File: src/rtl/ghpi_bus_arbiter.sv
// -----------------------------------------------------------------------------
// ghpi_bus_arbiter
//
// Two-master / one-slave arbiter for the generic valid/ack handshake bus, used
// in the Von-Neumann build so the core's IMEM and DMEM ports share one memory.
//
//   Master 0 : core IMEM port (read-only)
//   Master 1 : core DMEM port (read/write)
//   Slave    : unified memory / bus
//
// Exactly one master is routed to the slave at a time. Once a master is granted
// and the slave has not yet acked, the grant is held (LOCK_M0 / LOCK_M1) until
// the slave acks or the master drops its request. A grant issued from IDLE
// that is acked in the same cycle completes with zero added latency.
//
// Ports:
//   clk_i, rst_i                 clock, synchronous active-high reset
//   m0_addr_i, m0_valid_i        IMEM request
//   m0_data_o, m0_ack_o          IMEM response
//   m1_addr_i, m1_data_i,
//   m1_sel_i, m1_we_i,
//   m1_valid_i                   DMEM request
//   m1_data_o, m1_ack_o          DMEM response
//   s_addr_o, s_data_o, s_sel_o,
//   s_we_o, s_valid_o            slave request
//   s_data_i, s_ack_i            slave response
//
// Build option:
//   ARB_ROUND_ROBIN_EN  - when defined, simultaneous requests in IDLE go to the
//                         master that was not served last. When undefined, M1
//                         (DMEM) always wins. The core keeps IMEM valid high
//                         while it stalls on a DMEM access, so M0 must never be
//                         favoured in the fixed-priority build.
// -----------------------------------------------------------------------------
module ghpi_bus_arbiter #(
    parameter int ADDR_WIDTH = 32,
    parameter int DATA_WIDTH = 32
) (
    input  logic                      clk_i,
    input  logic                      rst_i,

    input  logic [ADDR_WIDTH-1:0]     m0_addr_i,
    input  logic                      m0_valid_i,
    output logic [DATA_WIDTH-1:0]     m0_data_o,
    output logic                      m0_ack_o,

    input  logic [ADDR_WIDTH-1:0]     m1_addr_i,
    input  logic [DATA_WIDTH-1:0]     m1_data_i,
    input  logic [DATA_WIDTH/8-1:0]   m1_sel_i,
    input  logic                      m1_we_i,
    input  logic                      m1_valid_i,
    output logic [DATA_WIDTH-1:0]     m1_data_o,
    output logic                      m1_ack_o,

    output logic [ADDR_WIDTH-1:0]     s_addr_o,
    output logic [DATA_WIDTH-1:0]     s_data_o,
    output logic [DATA_WIDTH/8-1:0]   s_sel_o,
    output logic                      s_we_o,
    output logic                      s_valid_o,
    input  logic [DATA_WIDTH-1:0]     s_data_i,
    input  logic                      s_ack_i
);

    typedef enum logic [1:0] {
        IDLE    = 2'd0,
        LOCK_M0 = 2'd1,
        LOCK_M1 = 2'd2
    } state_t;

    typedef enum logic [1:0] {
        GNT_NONE = 2'd0,
        GNT_M0   = 2'd1,
        GNT_M1   = 2'd2
    } grant_t;

    state_t state_q, state_d;
    grant_t grant;

`ifdef ARB_ROUND_ROBIN_EN
    // 0 = M0 was served last, 1 = M1 was served last
    logic last_grant_q, last_grant_d;
`endif

    // Effective grant: the locked master, or a fresh arbitration in IDLE.
    always_comb begin
        grant = GNT_NONE;
        case (state_q)
            LOCK_M0: grant = GNT_M0;
            LOCK_M1: grant = GNT_M1;
            default: begin
`ifdef ARB_ROUND_ROBIN_EN
                if (m0_valid_i && m1_valid_i) begin
                    grant = last_grant_q ? GNT_M0 : GNT_M1;
                end else if (m1_valid_i) begin
                    grant = GNT_M1;
                end else if (m0_valid_i) begin
                    grant = GNT_M0;
                end
`else
                if (m1_valid_i) begin
                    grant = GNT_M1;
                end else if (m0_valid_i) begin
                    grant = GNT_M0;
                end
`endif
            end
        endcase
    end

    // Next-state logic. An ack seen together with the IDLE grant completes the
    // transfer without ever entering a LOCK state.
    always_comb begin
        state_d = state_q;
`ifdef ARB_ROUND_ROBIN_EN
        last_grant_d = last_grant_q;
`endif
        case (state_q)
            IDLE: begin
                if (grant == GNT_M0) begin
                    if (s_ack_i) begin
`ifdef ARB_ROUND_ROBIN_EN
                        last_grant_d = 1'b0;
`endif
                    end else begin
                        state_d = LOCK_M0;
                    end
                end else if (grant == GNT_M1) begin
                    if (s_ack_i) begin
`ifdef ARB_ROUND_ROBIN_EN
                        last_grant_d = 1'b1;
`endif
                    end else begin
                        state_d = LOCK_M1;
                    end
                end
            end
            LOCK_M0: begin
                if (s_ack_i) begin
                    state_d = IDLE;
`ifdef ARB_ROUND_ROBIN_EN
                    last_grant_d = 1'b0;
`endif
                end else if (!m0_valid_i) begin
                    // request abandoned: release without delivering an ack
                    state_d = IDLE;
                end
            end
            LOCK_M1: begin
                if (s_ack_i) begin
                    state_d = IDLE;
`ifdef ARB_ROUND_ROBIN_EN
                    last_grant_d = 1'b1;
`endif
                end else if (!m1_valid_i) begin
                    state_d = IDLE;
                end
            end
            default: state_d = IDLE;
        endcase
    end

    always_ff @(posedge clk_i) begin
        if (rst_i) begin
            state_q <= IDLE;
`ifdef ARB_ROUND_ROBIN_EN
            last_grant_q <= 1'b0;
`endif
        end else begin
            state_q <= state_d;
`ifdef ARB_ROUND_ROBIN_EN
            last_grant_q <= last_grant_d;
`endif
        end
    end

    // Slave-side mux. M0 is read-only, so it always presents a full-word read.
    logic                    slv_valid;
    logic                    slv_we;
    logic [ADDR_WIDTH-1:0]   slv_addr;
    logic [DATA_WIDTH-1:0]   slv_data;
    logic [DATA_WIDTH/8-1:0] slv_sel;

    always_comb begin
        slv_valid = 1'b0;
        slv_we    = 1'b0;
        slv_addr  = '0;
        slv_data  = '0;
        slv_sel   = '0;
        case (grant)
            GNT_M0: begin
                slv_valid = m0_valid_i;
                slv_addr  = m0_addr_i;
                slv_sel   = '1;
            end
            GNT_M1: begin
                slv_valid = m1_valid_i;
                slv_we    = m1_we_i;
                slv_addr  = m1_addr_i;
                slv_data  = m1_data_i;
                slv_sel   = m1_sel_i;
            end
            default: ;
        endcase
    end

    // Reset kills the handshake in the same cycle so nothing completes while
    // the FSM is being forced back to IDLE.
    assign s_valid_o = slv_valid & ~rst_i;
    assign s_we_o    = slv_we & ~rst_i;
    assign s_addr_o  = slv_addr;
    assign s_data_o  = slv_data;
    assign s_sel_o   = slv_sel;

    assign m0_data_o = s_data_i;
    assign m1_data_o = s_data_i;
    assign m0_ack_o  = s_ack_i & (grant == GNT_M0) & m0_valid_i & ~rst_i;
    assign m1_ack_o  = s_ack_i & (grant == GNT_M1) & m1_valid_i & ~rst_i;

endmodule

File: config.mk
export PLATFORM = ihp-sg13g2
export DESIGN_NAME = ghpi_bus_arbiter
export DESIGN_NICKNAME = d
export VERILOG_FILES = /design/src/rtl/ghpi_bus_arbiter.sv
export SDC_FILE = /design/constraint.sdc
export NUM_CORES = 1
export LEC_CHECK = 0
export BUFFER_PORTS_ARGS = -buffer_cell sg13g2_buf_4
export CORE_MARGIN = 20
export CORE_UTILIZATION = 30
export DETAILED_ROUTE_END_ITERATION = 8
export GPL_ROUTABILITY_DRIVEN = 0
export PLACE_DENSITY_LB_ADDON = 0.1
export SYNTH_ARGS = -nofsm -noshare
export SYNTH_HDL_FRONTEND = slang
export SYNTH_SLANG_ARGS = --single-unit
File: constraint.sdc
create_clock -name clk_i -period 1.2 [get_ports clk_i]
set_input_delay 0.06 -clock clk_i [delete_from_list [all_inputs] [get_ports clk_i]]
set_output_delay 0.06 -clock clk_i [all_outputs]
set_load 0.1 [all_outputs]
==> results of run 1 <==
-- cells in the final DEF (no fill, tap or decap), types with 2 or more instances in the layout --
cell type	instances
a22oi_1	64
and2_1	33
buf_1	30
buf_2	12
buf_4	170
buf_8	19
dfrbpq_2	2
inv_1	4
nand2_1	3
nand2b_1	2
nand3_1	36
nor2_1	2
nor2b_1	4
nor2b_2	34
o21ai_1	38
tiehi	2
-- logic make-up (layout without fill, tap and decap cells) --
logic type / count (synthesis) / in the layout / synth area share
buffers and inverters: 100 / 235 / 0.284
other: 1 / 2 / 0.00232
AND/OR/NAND/NOR: 119 / 119 / 0.346
flip-flops: 2 / 2 / 0.0313
AO/OA/AOI/OAI: 103 / 103 / 0.336
-- power breakdown --
| part | total (uW) | switching, uW | internal (uW) |
|---|---|---|---|
| clock | 120 | 29.7 | 90.4 |
| sequential | 96.5 | 2.50 | 94.0 |
| combinational | 1540 | 979 | 563 |
-- worst max-delay path, stage by stage (launching register included) --
cell,delay [ns]
dfrbpq_2,0.22
nor2b_2,0.15
buf_8,0.10
buf_2,0.12
a22oi_1,0.09
nand3_1,0.07
buf_4,0.17
-- synthesized netlist by cell type --
cell      number  area [um^2]
inv_1          4         21.8
nor2b_2        2         25.4
nor2_1         2         14.5
and3_1         1         12.7
a22oi_1       64          694
dfrbpq_1       2         98.0
buf_2         14          127
a221oi_1       1         14.5
nor2_2         1         10.9
buf_8          5          118
nor3_1         2         18.1
nand2_1        3         21.8
and2_1        34          308
nor2b_1       36          327
buf_4          9          131
buf_1         68          494
tiehi          1         7.26
nand3_1       36          327
o21ai_1       38          345
nand2b_1       2         18.1
-- final cells by class --
cell class | instances | area [um^2]
Fill cell | 602 | 4360
Tie cell | 2 | 14.5
Timing Repair Buffer | 228 | 3200
Inverter | 4 | 21.8
Sequential cell | 2 | 102
Clock buffer | 3 | 43.5
Multi-Input combinational cell | 222 | 2260
-- final timing paths --
path	cells after the start	to	start	slack (ns)
max	6	s_addr_o[29]	state_q[1]	0.06
min	0	m0_data_o[18]	s_data_i[18]	0.12
max reg2reg	4	state_q[1]	state_q[0]	0.45
min reg2reg	1	state_q[0]	state_q[1]	0.31
-- per-layer routing --
metal | share of wire | routed length [um] | GRT usage | up-vias
Metal1 | - | - | - | 1362
Metal2 | 0.48 | 6190 | 0.192 | 1137
Metal3 | 0.49 | 6320 | 0.143 | 72
Metal4 | 0.025 | 317 | 0.00164 | 0
Metal5 | 0 | 0 | 0 | -
-- metrics by stage --
stage / cell area (um^2) / TNS (ns)
after detailed placement: 5390 / 0
after floorplan: 3320 / -2.61
after global routing: 5640 / -0.00338
after CTS: 5450 / -0.0584
final: 5640 / 0
after global placement: 5390 / 0
-- what timing repair did --
action                                  in CTS  in global routing
endpoints found under the setup margin      45                 35
hold endpoints to repair                     0                  0
resized for setup                            3                 32
pin swaps                                    1                  7
setup buffers                                1                  1
==> impl_metrics.toml, run 1 <==
[route]
postRouteAntennaNets = 0
wirelength_um = 12800
routedWlPerCell_um = 27.8
firstDrtPassIters = 4
vias_per_cell = 5.58
vias = 2571
dr.first_iter.drc_count = 200
drc = 0

[sta]
hold_ws_ns = 0.120
clock_skew_ns = 0.00115
setup_viol = 0
drv_fanout = 0
timing.final.crit_share = 0.954
finalHoldViolCount = 0
fmax_mhz = 874
relSlewSlack = 0.920
worst_pin_slew_ns = 0.200
period_minus_slack_ns = 1.14
fin_ws_ns = 0.0552
slew_viol_final = 0

[pwr]
p_leak_uw = 0.330
ir_drop_uv = 2200
power.total_uw = 1760
power_density_nw_per_um2 = 312

[placed_design]
hpwlAfterDp_um = 11300
place_ws_ns = 0.102
io_buffers = 177
dp.cells = 457

[setup_path]
crit_type = "flip-flop to output port"
crit_fanout = 8
worst_setup_path_start_kind = "flip-flop"
endpoint_kind = "output port"
crit_arrival_ns = 1.08
cp_data_required_time_ns = 1.14

[cts]
root_buffer = "buf_4"
cts_hold_buf = 0
cts_tree = "built"
cts_buffers = 3
clkSlewWorstSetupHoldPaths_ns = 0.02
cts_sinks = 2
clkLatencyLatePin_ns = 0.15
htree_levels = 1
cts.path.max_buffers = 2

[logic_synthesis]
syn_inst = 325
synth_cell_type_count = 20
yosysSeqAreaShare = 0.0313
yosys_warnings = 1
syn-cell-area_um2 = 3140
synth-seq-cells = 2
avgSynthCellArea_um2 = 9.65

[grt]
grt_pass1_wl_um = 18800
grt_antenna_before_repair = 0
grt_overflow = 0
track_usage = 0.0827
grt_max_degree = 9
grt_pass1_vias = 2639

[run_status]
status = "finished clean"

[floorplanning]
rows = 26
core_um2 = 10000
dieArea_um2 = 20200
start_util = 0.313
nWellTaps = 0
num_io_pins = 274
die_h_um = 142
die_w_um = 142

[final_layout]
antenna_cells = 0
postLayoutCoreUtil = 0.564
largest_reg_flops = 2
top_register = "state_q"
layout-drive-gt1-share = 0.521
fin_nets = 601
final_cells = 461
area_growth_syn_to_layout_pct = 80.0
largestRegisters = "state_q (2)"

[worst_hold_path]
min_path_type = "input pin to output port"

[run]
cap_viol_max_count = 0
(Power assumes the default switching activity.)
==> run 2: changes to the inputs <==
==> constraint.sdc (replaced) <==
create_clock -name clk_i -period 1.2 [get_ports clk_i]
set_input_delay 0.06 -clock clk_i [delete_from_list [all_inputs] [get_ports clk_i]]
set_output_delay 0.06 -clock clk_i [all_outputs]
set_load 0.005 [all_outputs]
==> run 2 against run 1 <==
Net effect:
- flip-flop and latch count is the same
- core utilization shrank 3.0 points
- non-clock buffer count shrank 4
- count of clock-buffer cells in the layout did not move
- sequential share of layout area rose by 0.10 points
- register-to-register slack better by 0.14 ns
- critical endpoint is now s_addr_o[20]
- largest power group unchanged
==> impl_metrics.toml, run 2 (same netlist as run 1, synthesis figures left out) <==
[run_status]
status = "finished clean"

[placed_design]
post_dp_cell_area_um2 = 5240
io_buffers = 177
hpwlAfterDp_um = 11200

[route]
wirelength_um = 12800
routedWlPerCell_um = 28.1
postRouteAntennaNets = 0
drc = 0
vias_per_cell = 5.63
vias = 2574
dr.first_iter.drc_count = 174
firstDrtPassIters = 4

[floorplanning]
start_util = 0.313
core_um2 = 10000
die_w_um = 142
nWellTaps = 0
num_io_pins = 274
dieArea_um2 = 20200
die_h_um = 142
rows = 26

[pwr]
power_density_nw_per_um2 = 181
ir_drop_uv = 1230
p_leak_uw = 0.340

[sta]
fmax_mhz = 882
worst_pin_slew_ns = 0.200
relSlewSlack = 0.920
finalHoldViolCount = 0
period_minus_slack_ns = 1.13
clock_skew_ns = 0.000244
drv_fanout = 0
timing.final.crit_share = 0.945
slew_viol_final = 0
hold_ws_ns = 0.120
setup_viol = 0
fin_setup_tns_ns = 0

[final_layout]
layout_commonest_cell = "buf_4"
largestRegisters = "state_q (2)"
area_growth_syn_to_layout_pct = 70.5
layout_common_cells = "buf_4 (181), a22oi_1 (64), o21ai_1 (38)"
stdcell_area_um2 = 5350
fin_nets = 597
antenna_cells = 0
top_register = "state_q"
fillCellCount = 622
layout-drive-gt1-share = 0.460
largest_reg_flops = 2

[grt]
grt_pass1_vias = 2582
grt_overflow = 0
grt_pass1_wl_um = 18200
grt_max_degree = 9
grt_antenna_before_repair = 0
track_usage = 0.0809

[setup_path]
crit_fanout = 8
crit_arrival_ns = 1.07
crit_type = "flip-flop to output port"
cp_data_required_time_ns = 1.14
endpoint_kind = "output port"
worst_setup_path_start_kind = "flip-flop"

[cts]
clkLatencyLatePin_ns = 0.15
clkSlewWorstSetupHoldPaths_ns = 0.02
htree_levels = 1
cts_buffers = 3
cts_sinks = 2
cts.path.max_buffers = 2
cts_tree = "built"
root_buffer = "buf_4"
cts_hold_buf = 0

[worst_hold_path]
min_path_type = "input pin to output port"

[run]
cap_viol_max_count = 0
[run 2: through the flow]
stage | utilization | cells | setup slack [ns] | total power, uW
floorplan | - | 326 | 0.448 | 416
global placement | 0.524 | 451 | 0.126 | 840
detailed placement | 0.524 | 451 | 0.138 | 847
CTS | 0.530 | 454 | 0.00184 | 968
global route | 0.534 | 457 | -0.0181 | 1040
finish | 0.534 | 457 | 0.0656 | 968
[run 2: final cells by class]
| cell class | instances | area [um^2] | share of cell area |
|---|---|---|---|
| inverters | 4 | 21.8 | 0.00407 |
| repair buffers | 224 | 3010 | 0.564 |
| flip-flops and latches | 2 | 102 | 0.0190 |
| clock buffers | 3 | 43.5 | 0.00815 |
| multi-input cells | 222 | 2150 | 0.402 |
| tie cells | 2 | 14.5 | 0.00272 |
[run 2: where the power goes]
part / switching (uW) / internal [uW]
logic: 282 / 473
clock network: 24.8 / 90.3
registers: 2.78 / 94.0
total: 310 / 658
[run 2: worst max-delay path, stage by stage (launching register included)]
cell	delay, ns
dfrbpq_2	0.21
nor2b_2	0.11
buf_1	0.09
buf_1	0.11
buf_2	0.16
o21ai_1	0.09
nand3_1	0.06
buf_4	0.09
[run 2: metal layers]
layer	GRT usage	wire length (um)	vias to the layer above
Metal1	-	-	1354
Metal2	0.178	5880	1151
Metal3	0.147	6670	69
Metal4	0.00117	280	0
Metal5	0	0	-
[run 2: path summary, 6_finish.rpt]
path | startpoint | to | slack (ns) | depth (start not counted)
min reg2reg | state_q[1] | state_q[0] | 0.32 | 1
max | state_q[0] | s_addr_o[20] | 0.07 | 7
max reg2reg | state_q[0] | state_q[1] | 0.59 | 3
min | s_data_i[14] | m0_data_o[14] | 0.12 | 0
[run 2: repair_timing]
item,in CTS,in global routing
setup buffers,0,3
endpoints found under the hold margin,0,0
pin swaps,0,1
cloned,0,0
gates resized for setup,5,12
setup endpoints to repair,26,41
==> run 3: changes to the inputs <==
--- a/config.mk
+++ b/config.mk
@@ -5,12 +5,14 @@
 export SDC_FILE = /design/constraint.sdc
 export NUM_CORES = 1
 export LEC_CHECK = 0
+export ABC_AREA = 1
 export BUFFER_PORTS_ARGS = -buffer_cell sg13g2_buf_4
 export CORE_MARGIN = 20
 export CORE_UTILIZATION = 30
 export DETAILED_ROUTE_END_ITERATION = 8
 export GPL_ROUTABILITY_DRIVEN = 0
 export PLACE_DENSITY_LB_ADDON = 0.1
+export RECOVER_POWER = 25
 export SYNTH_ARGS = -nofsm -noshare
 export SYNTH_HDL_FRONTEND = slang
 export SYNTH_SLANG_ARGS = --single-unit
==> run 3 against run 2 <==
Net effect:
- global-route usage fell by 0.47 points
- clock power is essentially flat
- via count fell by 33%
- die area fell by 20%
- clock skew rose by 0.0018 ns
- count of clock-buffer cells in the layout did not move
- area after synthesis shrank 27%
- highest routed layer unchanged
==> impl_metrics.toml, run 3 <==
[setup_path]
crit_arrival_ns = 1.07
cp_data_required_time_ns = 1.14
crit_type = "flip-flop to output port"
crit_fanout = 8
worst_setup_path_start_kind = "flip-flop"
endpoint_kind = "output port"
reg2reg_depth = 7

[placed_design]
hpwlAfterDp_um = 8760
post_dp_cell_area_um2 = 4290
io_buffers = 177
place_ws_ns = 0.0804

[route]
routedWlPerCell_um = 24.6
vias = 1713
vias_per_cell = 4.45
wl_metal2_um = 5150
wl_metal3_um = 4260
highest_layer = "Metal4"
dr.first_iter.drc_count = 52
metal4WireLength_um = 58
postRouteAntennaNets = 0
wirelength_um = 9470
firstDrtPassIters = 4
drc = 0

[logic_synthesis]
yosys-top-cells-count = "buf_1 (64), inv_1 (39), nand2_1 (39)"
yosysSeqAreaShare = 0.0429
ys.flop_type = "dfrbpq_1"
syn-cell-area_um2 = 2290
synth_most_common_cell = "buf_1"
synth-seq-cells = 2
synth_area_leaders = "buf_1 (20%), o21ai_1 (14%), nor2b_1 (14%)"
avgSynthCellArea_um2 = 9.04
synth.top_cell.area_share = 0.203
yosys.area.top_type = "buf_1"
syn_inst = 253
synth_cell_type_count = 19
yosys_warnings = 1

[grt]
grt_pass1_vias = 1826
grt_antenna_before_repair = 0
grt_overflow = 0
grt_pass1_wl_um = 13400
track_usage = 0.0762
grt_max_degree = 9

[final_layout]
top_register = "state_q"
seq_area_um2 = 102
postLayoutCoreUtil = 0.614
fillCellCount = 430
stdcell_area_um2 = 4430
multiInputGateArea_um2 = 1160
fin_nets = 525
largest_reg_flops = 2
layout_commonest_cell = "buf_4"
largestRegisters = "state_q (2)"
antenna_cells = 0
layout-drive-gt1-share = 0.538
area_growth_syn_to_layout_pct = 93.9
layout_common_cells = "buf_4 (183), inv_1 (39), nand2_1 (39)"

[cts]
cts.path.max_buffers = 2
clkSlewWorstSetupHoldPaths_ns = 0.02
root_buffer = "buf_4"
cts_sinks = 2
cts_tree = "built"
clkLatencyLatePin_ns = 0.15
htree_levels = 1
cts_buffers = 3

[pwr]
ir_drop_uv = 10300
p_leak_uw = 0.222
power_density_nw_per_um2 = 451

[floorplanning]
start_util = 0.316
num_io_pins = 274
rows = 22
nWellTaps = 0
die_h_um = 127
die_w_um = 127
core_um2 = 7220
dieArea_um2 = 16200

[sta]
fmax_mhz = 884
slew_viol_final = 0
finalHoldViolCount = 0
fin_ws_ns = 0.0683
relSlewSlack = 0.941
clock_skew_ns = 0.00205
setup_viol = 0
fin_setup_tns_ns = 0
hold_ws_ns = 0.120
timing.final.crit_share = 0.943
period_minus_slack_ns = 1.13
worst_pin_slew_ns = 0.149
drv_fanout = 0

[run_status]
status = "finished clean"

[worst_hold_path]
whs_path_depth = 0
min_path_type = "input pin to output port"

[run]
cap_viol_max_count = 0
run 3: cells by family (layout without fill, tap and decap cells):
logic type | after synthesis | in the layout | synth area share
other | 1 | 2 | 0.00317
AOI/OAI and AO/OA | 38 | 38 | 0.151
buffers and inverters | 118 | 249 | 0.448
DFF | 2 | 2 | 0.0429
and+or+nand+nor | 94 | 94 | 0.355
run 3: final timing paths:
path / end / startpoint / slack (ns)
setup reg to reg: state_q[0] / state_q[1] / 0.32
setup / recovery: s_valid_o / state_q[1] / 0.07
hold reg to reg: state_q[1] / state_q[1] / 0.39
hold / removal: m1_data_o[15] / s_data_i[15] / 0.12
run 3: per-layer routing:
metal / vias to the layer above / global-route usage
Metal5: - / 0
Metal4: 0 / 0.00237
Metal3: 18 / 0.124
Metal2: 739 / 0.186
Metal1: 956 / -
run 3: critical path, stage by stage (launching register included):
cell,delay (ns)
dfrbpq_2,0.21
inv_4,0.04
nand2_2,0.06
nand2_2,0.06
nand2_2,0.06
buf_8,0.10
inv_16,0.03
buf_4,0.10
nand2_2,0.06
a21oi_1,0.09
buf_4,0.11
run 3: cell type report:
cell class,count,share of cell area
Clock buffer,3,0.00982
Inverter,43,0.0630
Multi-Input combinational cell,132,0.261
Sequential cell,2,0.0229
Tie cell,2,0.00327
Timing Repair Buffer,203,0.640
run 3: power breakdown:
part           switching (uW)  internal (uW)  total [uW]
Combinational             710           1030        1740
Sequential               22.3            123         146
Clock                    27.8           90.4         118
Total                     760           1240        2000
run 3: metrics by stage:
step                total power, uW  instances
global placement               1810        374
finish                         2000        385
global route                   2170        385
detailed placement             1820        374
floorplan                      1000        254
CTS                            1980        379
run 3: timing repair:
item | CTS | global route
setup buffers | 2 | 6
hold buffers | 0 | 0
endpoints found under the hold margin | 0 | 0
gates resized for setup | 3 | 6
pin swaps | 0 | 0
setup endpoints to repair | 34 | 36
